[src/rtl/password_lock_pkg.sv]
// Shared types and helpers for the programmable password lock.
package password_lock_pkg;

  typedef enum logic [2:0] {
    StProg  = 3'd0,
    StArmed = 3'd1,
    StCheck = 3'd2,
    StOpen  = 3'd3,
    StBoom  = 3'd4
  } state_e;

  localparam logic MODE_PROGRAMMING = 1'b0;
  localparam logic MODE_UNLOCKING   = 1'b1;

  // Thermometer code of count, clamped to four lit segments.
  function automatic logic [3:0] therm4(input int unsigned count);
    if (count >= 4) return 4'b1111;
    return 4'((32'd1 << count) - 32'd1);
  endfunction

endpackage

[src/rtl/password_lock_key_buffer.sv]
// Append-only key symbol store with a saturating write pointer and an indexed read port.
module key_buffer #(
  parameter int unsigned KEY_W   = 2,
  parameter int unsigned MAX_LEN = 8,
  localparam int unsigned LEN_W  = $clog2(MAX_LEN + 1),
  localparam int unsigned IDX_W  = (MAX_LEN > 1) ? $clog2(MAX_LEN) : 1
) (
  input  logic             clk,
  input  logic             sync_reset,
  input  logic             wr,
  input  logic [KEY_W-1:0] wr_data,
  input  logic             clr,
  input  logic [LEN_W-1:0] rd_idx,
  output logic [KEY_W-1:0] rd_data,
  output logic [LEN_W-1:0] len
);

  logic [KEY_W-1:0] mem_q [MAX_LEN];
  logic [LEN_W-1:0] len_q;
  logic             full;
  logic             do_wr;

  assign full  = (len_q == LEN_W'(MAX_LEN));
  assign do_wr = wr && !clr && !full;

  always_ff @(posedge clk) begin
    if (sync_reset) begin
      len_q <= '0;
    end else if (clr) begin
      len_q <= '0;
    end else if (do_wr) begin
      len_q <= len_q + 1'b1;
    end
  end

  // Contents need no reset: nothing is read beyond the valid length.
  always_ff @(posedge clk) begin
    if (do_wr) begin
      mem_q[len_q[IDX_W-1:0]] <= wr_data;
    end
  end

  assign rd_data = (rd_idx < LEN_W'(MAX_LEN)) ? mem_q[rd_idx[IDX_W-1:0]] : '0;
  assign len     = len_q;

endmodule

[src/rtl/password_lock.sv]
// Programmable key-sequence lock: stores a password, checks attempts one symbol per cycle,
// counts failures and latches explode after the allowed number of tries.
module password_lock
  import password_lock_pkg::*;
#(
  parameter int unsigned NUM_KEYS  = 3,
  parameter int unsigned MAX_LEN   = 8,
  parameter int unsigned MAX_TRIES = 3,
  localparam int unsigned KEY_W    = (NUM_KEYS > 1) ? $clog2(NUM_KEYS) : 1,
  localparam int unsigned LEN_W    = $clog2(MAX_LEN + 1),
  localparam int unsigned TRY_W    = $clog2(MAX_TRIES + 1)
) (
  input  logic             clk,
  input  logic             sync_reset,
  input  logic             mode,
  input  logic             key_valid,
  input  logic [KEY_W-1:0] key_code,
  input  logic             enter,
  output logic             unlocked,
  output logic             explode,
  output logic [3:0]       led,
  output logic             busy
);

  localparam logic [KEY_W:0] NUM_KEYS_W = NUM_KEYS[KEY_W:0];

  state_e           state_q, state_d;
  logic [LEN_W-1:0] plen_q, plen_d;
  logic [LEN_W-1:0] idx_q, idx_d;
  logic [LEN_W-1:0] miss_q, miss_d;
  logic [TRY_W-1:0] tries_q, tries_d;
  logic [3:0]       led_q, led_d;

  logic             prog_wr, prog_clr, att_wr, att_clr;
  logic [KEY_W-1:0] prog_rd, att_rd;
  logic [LEN_W-1:0] plen_wr, alen;
  logic             key_ok;
  logic [LEN_W-1:0] check_len;
  logic             last_idx;
  logic             pos_miss;
  logic [LEN_W-1:0] miss_total;
  logic [TRY_W-1:0] tries_inc;

  key_buffer #(
    .KEY_W   (KEY_W),
    .MAX_LEN (MAX_LEN)
  ) u_prog_buf (
    .clk        (clk),
    .sync_reset (sync_reset),
    .wr         (prog_wr),
    .wr_data    (key_code),
    .clr        (prog_clr),
    .rd_idx     (idx_q),
    .rd_data    (prog_rd),
    .len        (plen_wr)
  );

  key_buffer #(
    .KEY_W   (KEY_W),
    .MAX_LEN (MAX_LEN)
  ) u_att_buf (
    .clk        (clk),
    .sync_reset (sync_reset),
    .wr         (att_wr),
    .wr_data    (key_code),
    .clr        (att_clr),
    .rd_idx     (idx_q),
    .rd_data    (att_rd),
    .len        (alen)
  );

  assign key_ok     = key_valid && ({1'b0, key_code} < NUM_KEYS_W);
  assign check_len  = (plen_q > alen) ? plen_q : alen;
  assign last_idx   = (idx_q == check_len - 1'b1);
  // Positions past either sequence's end always count as a miss.
  assign pos_miss   = (idx_q >= plen_q) || (idx_q >= alen) || (prog_rd != att_rd);
  assign miss_total = miss_q + LEN_W'(pos_miss);
  assign tries_inc  = tries_q + 1'b1;

  always_ff @(posedge clk) begin
    if (sync_reset) begin
      state_q <= StProg;
      plen_q  <= '0;
      idx_q   <= '0;
      miss_q  <= '0;
      tries_q <= '0;
      led_q   <= '0;
    end else begin
      state_q <= state_d;
      plen_q  <= plen_d;
      idx_q   <= idx_d;
      miss_q  <= miss_d;
      tries_q <= tries_d;
      led_q   <= led_d;
    end
  end

  always_comb begin
    state_d  = state_q;
    plen_d   = plen_q;
    idx_d    = idx_q;
    miss_d   = miss_q;
    tries_d  = tries_q;
    led_d    = led_q;
    prog_wr  = 1'b0;
    prog_clr = 1'b0;
    att_wr   = 1'b0;
    att_clr  = 1'b0;
    unique case (state_q)
      StProg: begin
        if (mode == MODE_UNLOCKING) begin
          if (plen_q != '0) state_d = StArmed;
        end else if (enter) begin
          if (plen_wr != '0) begin
            plen_d   = plen_wr;
            prog_clr = 1'b1;
            tries_d  = '0;
          end
        end else if (key_ok) begin
          prog_wr = 1'b1;
        end
      end
      StArmed: begin
        if (mode == MODE_PROGRAMMING) begin
          state_d = StProg;
          att_clr = 1'b1;
          led_d   = '0;
          tries_d = '0;
        end else if (enter) begin
          if (alen != '0) begin
            state_d = StCheck;
            idx_d   = '0;
            miss_d  = '0;
          end
        end else if (key_ok) begin
          att_wr = 1'b1;
          led_d  = '0;
        end
      end
      StCheck: begin
        idx_d  = idx_q + 1'b1;
        miss_d = miss_total;
        if (last_idx) begin
          att_clr = 1'b1;
          if (miss_total == '0) begin
            state_d = StOpen;
          end else begin
            tries_d = tries_inc;
            if (tries_inc == TRY_W'(MAX_TRIES)) begin
              state_d = StBoom;
              led_d   = 4'b1111;
            end else begin
              state_d = StArmed;
              led_d   = therm4(32'(miss_total));
            end
          end
        end
      end
      StOpen: begin
        if (mode == MODE_PROGRAMMING) begin
          state_d = StProg;
          tries_d = '0;
        end
      end
      StBoom:  state_d = StBoom;
      default: state_d = StProg;
    endcase
  end

  assign unlocked = (state_q == StOpen);
  assign explode  = (state_q == StBoom);
  assign busy     = (state_q == StCheck);
  assign led      = led_q;

endmodule

[config.mk]
export PLATFORM = ihp-sg13g2
export DESIGN_NAME = password_lock
export DESIGN_NICKNAME = d
export VERILOG_FILES = /design/src/rtl/password_lock_pkg.sv /design/src/rtl/password_lock_key_buffer.sv /design/src/rtl/password_lock.sv
export SDC_FILE = /design/constraint.sdc
export NUM_CORES = 1
export LEC_CHECK = 0
export CORE_ASPECT_RATIO = 1.25
export CORE_UTILIZATION = 65
export CTS_CLUSTER_SIZE = 7
export DETAILED_ROUTE_END_ITERATION = 16
export DONT_BUFFER_PORTS = 1
export GPL_TIMING_DRIVEN = 0
export HOLD_SLACK_MARGIN = 0.03
export PLACE_DENSITY = 0.94
export SLEW_MARGIN = 10
export SYNTH_ARGS = -nofsm -noshare
export SYNTH_HDL_FRONTEND = slang
export SYNTH_HIERARCHICAL = 1
export SYNTH_SLANG_ARGS = --single-unit
[constraint.sdc]
create_clock -name clk -period 3.3 [get_ports clk]
set_input_delay 0.66 -clock clk [delete_from_list [all_inputs] [get_ports clk]]
set_output_delay 0.66 -clock clk [all_outputs]
set_load 0.005 [all_outputs]
==> reports/metrics.yaml, run 1 <==
detailed_routing:
  drtIter0Drc: 249
  wl_metal3_um: 4690
  drt_first_pass_iters: 4
  drc: 0
  final_antenna_net_count: 0
  wl_metal4_um: 851
  vias: 3203
  via_per_inst: 6.355
  wl_metal2_um: 6820
  wire_per_inst_um: 24.53
  drt-total-wl_um: 12360
global_routing:
  gr-usage-all-layers_pct: 9.739
  grt_pass1_vias: 3141
  grt_pass1_wl_um: 20050
  overflow: 0
  grt_max_degree: 18
  antenna_found_initial: 0
synthesis:
  synthCells: 404
  yosys_warnings: 5
  yosysTopAreaCellShare_pct: 44.24
  ys_top_cells_by_area: "dfrbpq_1 44%, mux2_1 8.3%, a21oi_1 5.4%"
  synth_top_area_cell: "dfrbpq_1"
  ys_seq_area_share_pct: 44.24
  syn_area_um2: 6755
  syn_area_per_cell_um2: 16.72
  synth_seq_cells: 61
  yosysUniqueCellTypes: 37
status:
  violations: "max-fanout violations"
  outcome: "complete, but fails checks"
timing:
  timing.hold.ws_ns: 0.3131
  rsz0062_at_grt: "false"
  setup-violations-final: 0
  finalCriticalPeriod_ns: 2.617
  hold_viol: 0
  finClkSkew_ns: 0.005976
  drv_slew: 0
  max-slew-margin-rel_pct: 77.95
  worst_slack_ns: 0.6830
  finalCritPeriodShare_pct: 79.30
  fmax_mhz: 382.1
  drv_fanout: 1
  worst_pin_slew_ns: 0.5528
  setup_tns_ns: 0
floorplan:
  rows: 29
  dieWidth_um: 126.2
  core_region_area_um2: 9945
  nWellTaps: 0
  die_area_um2: 18800
  initial_utilization_pct: 67.93
  die_y_um: 149.0
  io_pins: 14
cells_and_area:
  multi_input_area_um2: 3444
  drive_above_1_share_pct: 7.937
  syn_to_final_growth_pct: 14.64
  fillCellCount: 397
  final_util_pct: 77.87
  regArea_um2: 2988
  n_antenna_cell: 0
  nNetsFinal: 510
place:
  place_ws_ns: 0.8436
  io_buffers: 0
  dpl.hpwl_um: 9401
  place_congestion: 0.5087
setup_path:
  cp-start-kind: "flip-flop"
  reg2reg_from: "u_att_buf/len[2]"
  worstSetupStartpoint: "u_att_buf/len[2]"
  endpoint_kind: "flip-flop"
  crit_type: "flip-flop to flip-flop"
  reg2reg_slack_ns: 0.68
  critPathArrivalTime_ns: 2.83
  cp_max_fo: 8
  cp.required_ns: 3.51
clock_tree:
  cts_buffers: 17
  holdBufCountCts: 0
  cts-resized-gates: 0
  cts_tree: "done"
  clkTransAtPathRegs_ns: 0.03
  cts-root-buf: "buf_4"
  postCtsSetupBuffers: 0
  clock_latency_ns: 0.33
  clk_path_buf_depth: 2
  h-tree-depth: 4
  clock_sinks: 61
pwr:
  power_uw: 2013
  ir_drop_mv: 4.384
  leakage_uw: 0.1863
  power_density_nw_per_um2: 260.0
job:
  maxCapViolCount: 0
worst_hold_path:
  hold_path.class: "flip-flop to flip-flop"
  min_from: "led[1]"
routing by layer:
layer   GRT usage (%)  up-vias  share of wire [%]
Metal3          13.21      157                 38
Metal1              -     1614                  -
Metal5              0        -                  0
Metal2          27.44     1432                 55
Metal4         0.1526        0                6.9
per-stage QoR:
step	cell area, um2	std cells
detailed placement	7336	484
finish	7744	504
global placement	7176	462
global route	7744	504
CTS	7744	504
floorplan	7176	462
state kept, by name, indices dropped and copies added, names as in the netlist:
register,cells
u_att_buf/len,4
miss_q,4
u_prog_buf/mem_q,16
tries_q,2
idx_q,4
u_att_buf/mem_q,16
plen_q,4
led,4
u_prog_buf/len,4
state_q,3
cell usage after synthesis:
| cell type | number |
|---|---|
| a221oi_1 | 7 |
| or3_1 | 5 |
| nand2_2 | 1 |
| buf_2 | 5 |
| and4_1 | 1 |
| nor3_1 | 11 |
| o21ai_1 | 25 |
| nor2_1 | 34 |
| buf_4 | 2 |
| a21o_1 | 4 |
| a21oi_1 | 40 |
| buf_16 | 1 |
| and3_1 | 1 |
| or3_2 | 2 |
| nor4_1 | 6 |
| buf_1 | 5 |
| mux2_2 | 4 |
| nand3b_1 | 6 |
| inv_1 | 18 |
| xor2_1 | 4 |
| nor2_2 | 1 |
| xnor2_1 | 5 |
| nand2_1 | 37 |
| tiehi | 3 |
| mux4_1 | 8 |
| nand3_1 | 7 |
| nor4_2 | 2 |
| and2_1 | 4 |
| or2_1 | 10 |
| a22oi_1 | 6 |
| dfrbpq_1 | 61 |
| buf_8 | 2 |
| nor2b_2 | 3 |
| nor2b_1 | 15 |
| nand2b_1 | 23 |
| nand4_1 | 4 |
| mux2_1 | 31 |
cell usage in the layout, fill, tap and decap left out, types with 8 or more instances in the layout:
| cell | synthesis | layout |
|---|---|---|
| inv_1 | 18 | 21 |
| nand2_1 | 37 | 37 |
| a21oi_1 | 40 | 40 |
| mux4_1 | 8 | 8 |
| nor2_1 | 34 | 34 |
| or2_1 | 10 | 10 |
| nand2b_1 | 23 | 23 |
| o21ai_1 | 25 | 25 |
| tiehi | 3 | 61 |
| dfrbpq_1 | 61 | 61 |
| mux2_1 | 31 | 31 |
| nor2b_1 | 15 | 15 |
| buf_1 | 5 | 27 |
| buf_8 | 2 | 18 |
| nor3_1 | 11 | 11 |
cell type report:
cell class / instances / area share (%)
Multi-Input combinational cell: 307 / 44.47
Sequential cell: 61 / 38.59
Tie cell: 61 / 5.717
Clock buffer: 17 / 5.061
Buffer: 15 / 2.624
Timing Repair Buffer: 22 / 2.062
Inverter: 18 / 1.265
Clock inverter: 3 / 0.2109
final timing paths:
kind | to | cells past startpoint
min | led[1] | 2
max | u_att_buf/mem_q[7][1] | 13
max reg2reg | u_att_buf/mem_q[7][1] | 13
min reg2reg | led[1] | 2
kinds of logic after synthesis:
| kind of cell | Yosys count | synth area share [%] |
|---|---|---|
| multiplexers | 43 | 14.02 |
| other | 3 | 0.3223 |
| flip-flops | 61 | 44.24 |
| buffers and inverters | 33 | 4.459 |
| AND/OR/NAND/NOR | 173 | 23.07 |
| AO/OA/AOI/OAI | 82 | 11.95 |
| XOR/XNOR | 9 | 1.934 |
worst max-delay path, cell delays in order, from the launching register on:
cell	delay, ns
dfrbpq_1	0.33
buf_16	0.14
buf_1	0.17
nor2b_1	0.12
nor4_1	0.19
a221oi_1	0.12
or3_1	0.20
and3_1	0.10
o21ai_1	0.16
o21ai_1	0.13
nor2b_1	0.13
nand3b_1	0.27
nor2_1	0.23
mux2_2	0.22
power breakdown:
part	internal, uW	total [uW]	switching [uW]
clock network	367	577	210
logic	157	341	184
registers	1070	1100	25.2
total	1590	2010	418
No activity file was read; power rests on OpenSTA's default activity.
==> inputs of run 2 (changes only) <==
--- a/config.mk
+++ b/config.mk
@@ -6,13 +6,13 @@
 export NUM_CORES = 1
 export LEC_CHECK = 0
 export CORE_ASPECT_RATIO = 1.25
-export CORE_UTILIZATION = 65
+export CORE_UTILIZATION = 63
 export CTS_CLUSTER_SIZE = 7
 export DETAILED_ROUTE_END_ITERATION = 16
 export DONT_BUFFER_PORTS = 1
 export GPL_TIMING_DRIVEN = 0
 export HOLD_SLACK_MARGIN = 0.03
-export PLACE_DENSITY = 0.94
+export PLACE_DENSITY = 0.92
 export SLEW_MARGIN = 10
 export SYNTH_ARGS = -nofsm -noshare
 export SYNTH_HDL_FRONTEND = slang
==> constraint.sdc (replaced) <==
create_clock -name clk -period 2.7 [get_ports clk]
set_input_delay 0.54 -clock clk [delete_from_list [all_inputs] [get_ports clk]]
set_output_delay 0.54 -clock clk [all_outputs]
set_load 0.005 [all_outputs]
==> reports/metrics.yaml, run 2 (synthesized netlist as in run 1, its figures left out) <==
detailed_routing:
  drtIter0Drc: 293
  wire_per_inst_um: 23.89
  drt-total-wl_um: 12040
  wl_metal3_um: 4576
  drt_first_pass_iters: 4
  wl_metal2_um: 6362
  via_per_inst: 6.383
  wl_metal4_um: 1069
  drc: 0
  final_antenna_net_count: 0
  vias: 3217
clock_tree:
  postCtsSetupBuffers: 0
  cts-root-buf: "buf_4"
  h-tree-depth: 4
  clkTransAtPathRegs_ns: 0.03
  cts_tree: "done"
  clk_path_buf_depth: 2
  holdBufCountCts: 0
  clock_sinks: 61
  cts-resized-gates: 0
  cts_buffers: 17
  clock_latency_ns: 0.33
floorplan:
  die_y_um: 150.8
  core_region_area_um2: 10450
  io_pins: 14
  nWellTaps: 0
  rows: 30
  die_area_um2: 19240
  dieWidth_um: 127.6
  initial_utilization_pct: 64.64
pwr:
  leakage_uw: 0.2140
  power_density_nw_per_um2: 315.8
  ir_drop_mv: 2.867
worst_hold_path:
  min_from: "led[2]"
  hold_depth: 2
  hold_path.class: "flip-flop to flip-flop"
  min_to: "led[2]"
global_routing:
  gr-usage-all-layers_pct: 9.493
  grt_max_degree: 18
  grt_pass1_vias: 3180
  overflow: 0
  grt_pass1_wl_um: 20120
  antenna_found_initial: 0
cells_and_area:
  nNetsFinal: 510
  multi_input_area_um2: 3444
  instances_no_fill: 504
  drive_above_1_share_pct: 7.937
  syn_to_final_growth_pct: 14.64
  layout_common_cells: "61 x dfrbpq_1, 61 x tiehi, 40 x a21oi_1"
  n_antenna_cell: 0
  regArea_um2: 2988
  fillCellCount: 444
timing:
  setup-violations-final: 0
  drv_slew: 0
  hold_viol: 0
  timing.hold.ws_ns: 0.3147
  finClkSkew_ns: 0.005972
  rsz0062_at_grt: "false"
  max-slew-margin-rel_pct: 79.25
  setup_tns_ns: 0
  finalCriticalPeriod_ns: 2.463
  worst_pin_slew_ns: 0.5204
  drv_fanout: 1
  finalCritPeriodShare_pct: 91.21
  fmax_mhz: 406.1
setup_path:
  reg2reg_depth: 13
  reg2reg_from: "u_att_buf/len[2]"
  critPathArrivalTime_ns: 2.67
  crit_chain: "buf_16 > buf_1 > nor2b_1 > nor4_1 > a221oi_1 > or3_1 > and3_1 > o21ai_1 > o21ai_1 > nor2b_1 > nand3b_1 > nor2_1 > mux2_2"
  reg2reg_slack_ns: 0.24
  worstReg2RegEnd: "u_att_buf/mem_q[7][1]"
  cp_max_fo: 8
  crit_type: "flip-flop to flip-flop"
  critPathSlowestCell: "dfrbpq_1"
  cp.required_ns: 2.91
  endpoint_kind: "flip-flop"
  cp_num_buf_inv: 2
  slowest_delay_ns: 0.32
  crit_family: "simple AND/OR/NAND/NOR gates"
  cp-start-kind: "flip-flop"
place:
  place_congestion: 0.4746
  io_buffers: 0
  dp.cells: 484
  dpl.hpwl_um: 9192
status:
  outcome: "complete, but fails checks"
  violations: "max-fanout violations"
job:
  maxCapViolCount: 0
-- run 2: power breakdown --
group | switching, uW | internal, uW
Combinational | 214 | 192
Clock | 249 | 448
Sequential | 33.4 | 1310
Total | 497 | 1950
-- run 2: how the worst max path moves through the flow --
stage               cells after the start                     to  slack [ns]        startpoint
finish                                 13  u_att_buf/mem_q[7][1]        0.24  u_att_buf/len[2]
detailed placement                     13  u_att_buf/mem_q[7][0]        0.25  u_att_buf/len[2]
floorplan                              13             tries_q[0]        0.80          idx_q[0]
global route                           13  u_att_buf/mem_q[7][0]       0.002  u_att_buf/len[2]
global placement                       12             tries_q[0]        0.38          idx_q[1]
CTS                                    13  u_att_buf/mem_q[7][0]        0.26  u_att_buf/len[2]
-- run 2: routing by layer --
layer	part of all wire (%)	global-route usage, %	up-vias
Metal5	0.24	0	-
Metal4	8.9	0.5243	5
Metal3	38	12.74	190
Metal2	53	26.49	1407
Metal1	-	-	1615
-- run 2: final cells by class --
type / instances / area share [%]
Buffer: 15 / 2.624
Clock buffer: 17 / 5.061
Clock inverter: 3 / 0.2109
Inverter: 18 / 1.265
Multi-Input combinational cell: 307 / 44.47
Sequential cell: 61 / 38.59
Tie cell: 61 / 5.717
Timing Repair Buffer: 22 / 2.062
-- run 2: through the flow --
step           total power [uW]  instance area (um2)  setup WS [ns]  utilization (%)
5_1_grt                    2539                 7744       0.001984            74.10
3_5_place_dp               1749                 7336         0.2507            70.19
2_1_floorplan              1665                 7176         0.7953                -
6_report                   2446                 7744         0.2373            74.10
4_1_cts                    2452                 7744         0.2557            74.10
3_3_place_gp               1728                 7176         0.3772            68.66
-- run 2: worst min-delay path, stage by stage, from the launching register on --
cell      delay [ns]
dfrbpq_1        0.19
nand2_1         0.04
a21oi_1         0.05
==> inputs of run 3 (changes only) <==
--- a/config.mk
+++ b/config.mk
@@ -6,13 +6,14 @@
 export NUM_CORES = 1
 export LEC_CHECK = 0
 export CORE_ASPECT_RATIO = 1.25
-export CORE_UTILIZATION = 63
+export CORE_UTILIZATION = 25
 export CTS_CLUSTER_SIZE = 7
 export DETAILED_ROUTE_END_ITERATION = 16
 export DONT_BUFFER_PORTS = 1
+export GPL_ROUTABILITY_DRIVEN = 0
 export GPL_TIMING_DRIVEN = 0
 export HOLD_SLACK_MARGIN = 0.03
-export PLACE_DENSITY = 0.92
+export PLACE_DENSITY = 0.49
 export SLEW_MARGIN = 10
 export SYNTH_ARGS = -nofsm -noshare
 export SYNTH_HDL_FRONTEND = slang
==> reports/metrics.yaml, run 3 (synthesized netlist as in run 1, its figures left out) <==
floorplan:
  core_region_area_um2: 26560
  io_pins: 14
  nWellTaps: 0
  die_area_um2: 39820
  dieWidth_um: 182.0
  initial_utilization_pct: 25.43
  rows: 48
  die_y_um: 218.8
global_routing:
  grtUsagemetal4_pct: 0
  use_metal2_pct: 12.98
  metal3_usage_pct: 6.574
  overflow: 0
  grt_pass1_wl_um: 20940
  grt_pass1_vias: 3075
  busiest_layer: "Metal2"
  grt_max_degree: 18
  antenna_found_initial: 0
  gr-usage-all-layers_pct: 4.702
detailed_routing:
  drc: 0
  drt_first_pass_iters: 4
  drtIter0Drc: 167
  via_per_inst: 6.125
  vias: 3087
  wire_per_inst_um: 25.93
  final_antenna_net_count: 0
  drt-total-wl_um: 13070
setup_path:
  crit_family: "simple AND/OR/NAND/NOR gates"
  crit_type: "flip-flop to flip-flop"
  cp.required_ns: 2.87
  cp_num_buf_inv: 2
  slowest_delay_ns: 0.32
  cp_max_fo: 8
  critPathArrivalTime_ns: 2.62
  crit_chain: "buf_16 > buf_1 > nor2b_1 > or2_1 > a221oi_1 > xnor2_1 > and3_1 > o21ai_1 > o21ai_1 > nor2b_1 > nand3b_1 > nor2_1 > mux2_2"
  cp-start-kind: "flip-flop"
  endpoint_kind: "flip-flop"
  critPathSlowestCell: "dfrbpq_1"
timing:
  finClkSkew_ns: 0.002802
  finalCriticalPeriod_ns: 2.446
  setup-violations-final: 0
  fmax_mhz: 408.9
  drv_fanout: 1
  max-slew-margin-rel_pct: 74.51
  setup_tns_ns: 0
  worst_pin_slew_ns: 0.6392
  finalCritPeriodShare_pct: 90.59
  rsz0062_at_grt: "false"
  hold_viol: 0
  drv_slew: 0
place:
  io_buffers: 0
  dp.cells: 484
  dpl.hpwl_um: 10190
clock_tree:
  clock_sinks: 61
  holdBufCountCts: 0
  cts_tree: "done"
  clock_latency_ns: 0.29
  clkTransAtPathRegs_ns: 0.03
  h-tree-depth: 4
  clk_path_buf_depth: 2
  postCtsSetupBuffers: 0
  cts-root-buf: "buf_8"
  cts-resized-gates: 0
  cts_buffers: 17
pwr:
  p_sw_share_pct: 19.58
  p_clk_share_pct: 41.1
  p_int_uw: 2389
  leakage_uw: 1.189
  comb_power_share_pct: 13.8
  power_density_nw_per_um2: 366.9
  ir_drop_mv: 2.985
  switchingPower_uw: 582.1
  seqPwrFrac_pct: 45.1
cells_and_area:
  instances_no_fill: 504
  multi_input_area_um2: 3444
  syn_to_final_growth_pct: 19.93
  n_antenna_cell: 0
  fillCellCount: 1772
  nNetsFinal: 510
  layout_common_cells: "61 x dfrbpq_1, 61 x tiehi, 40 x a21oi_1"
  regArea_um2: 2988
  drive_above_1_share_pct: 7.937
job:
  maxCapViolCount: 0
status:
  violations: "max-fanout violations"
  outcome: "complete, but fails checks"
worst_hold_path:
  hold_path.class: "flip-flop to flip-flop"
-- run 3: changes by cell type in the layout (fill, tap and decap cells not counted) --
| cell | change |
|---|---|
| buf_16 | +16 |
| buf_4 | -1 |
| buf_8 | -15 |
-- run 3: area by class of cell --
class | count | share of cell area (%)
clock inverters | 3 | 0.2016
clock buffers | 17 | 9.250
repair buffers | 22 | 1.971
multi-input cells | 307 | 42.51
tie cells | 61 | 5.465
plain buffers | 15 | 2.508
flip-flops and latches | 61 | 36.89
inverters | 18 | 1.209
-- run 3: power groups by stage --
stage / sequential, uW / combinational, uW / clock [uW]
final: 1340 / 410 / 1220
after CTS: 1340 / 411 / 1250
after detailed placement: 1350 / 410 / 0
after floorplan: 1340 / 322 / 0
after global placement: 1360 / 389 / 0
after global routing: 1350 / 455 / 1290
-- run 3: final timing paths --
path / slack [ns] / endpoint / start / cells past startpoint
worst max-delay path: 0.25 / u_att_buf/mem_q[7][0] / u_att_buf/len[2] / 13
worst max register to register: 0.25 / u_att_buf/mem_q[7][0] / u_att_buf/len[2] / 13
worst min-delay path: 0.32 / u_att_buf/mem_q[3][1] / u_att_buf/mem_q[3][1] / 1
worst min register to register: 0.32 / u_att_buf/mem_q[3][1] / u_att_buf/mem_q[3][1] / 1
-- run 3: per-layer routing --
| metal | up-vias | routed length, um |
|---|---|---|
| Metal3 | 66 | 5175 |
| Metal1 | 1618 | - |
| Metal2 | 1403 | 7485 |
| Metal5 | - | 0 |
| Metal4 | 0 | 406 |
-- run 3: per-stage QoR --
stage	instance area [um2]	util, %	hold slack [ns]	total power, uW	setup slack (ns)
floorplan	7176	-	0.2808	1665	0.7953
global placement	7176	27.02	0.2978	1745	0.2283
detailed placement	7336	27.62	0.3113	1761	0.2631
CTS	8101	30.50	0.3201	3000	0.2462
global route	8101	30.50	0.3294	3091	0.02832
finish	8101	30.50	0.3155	2973	0.2542
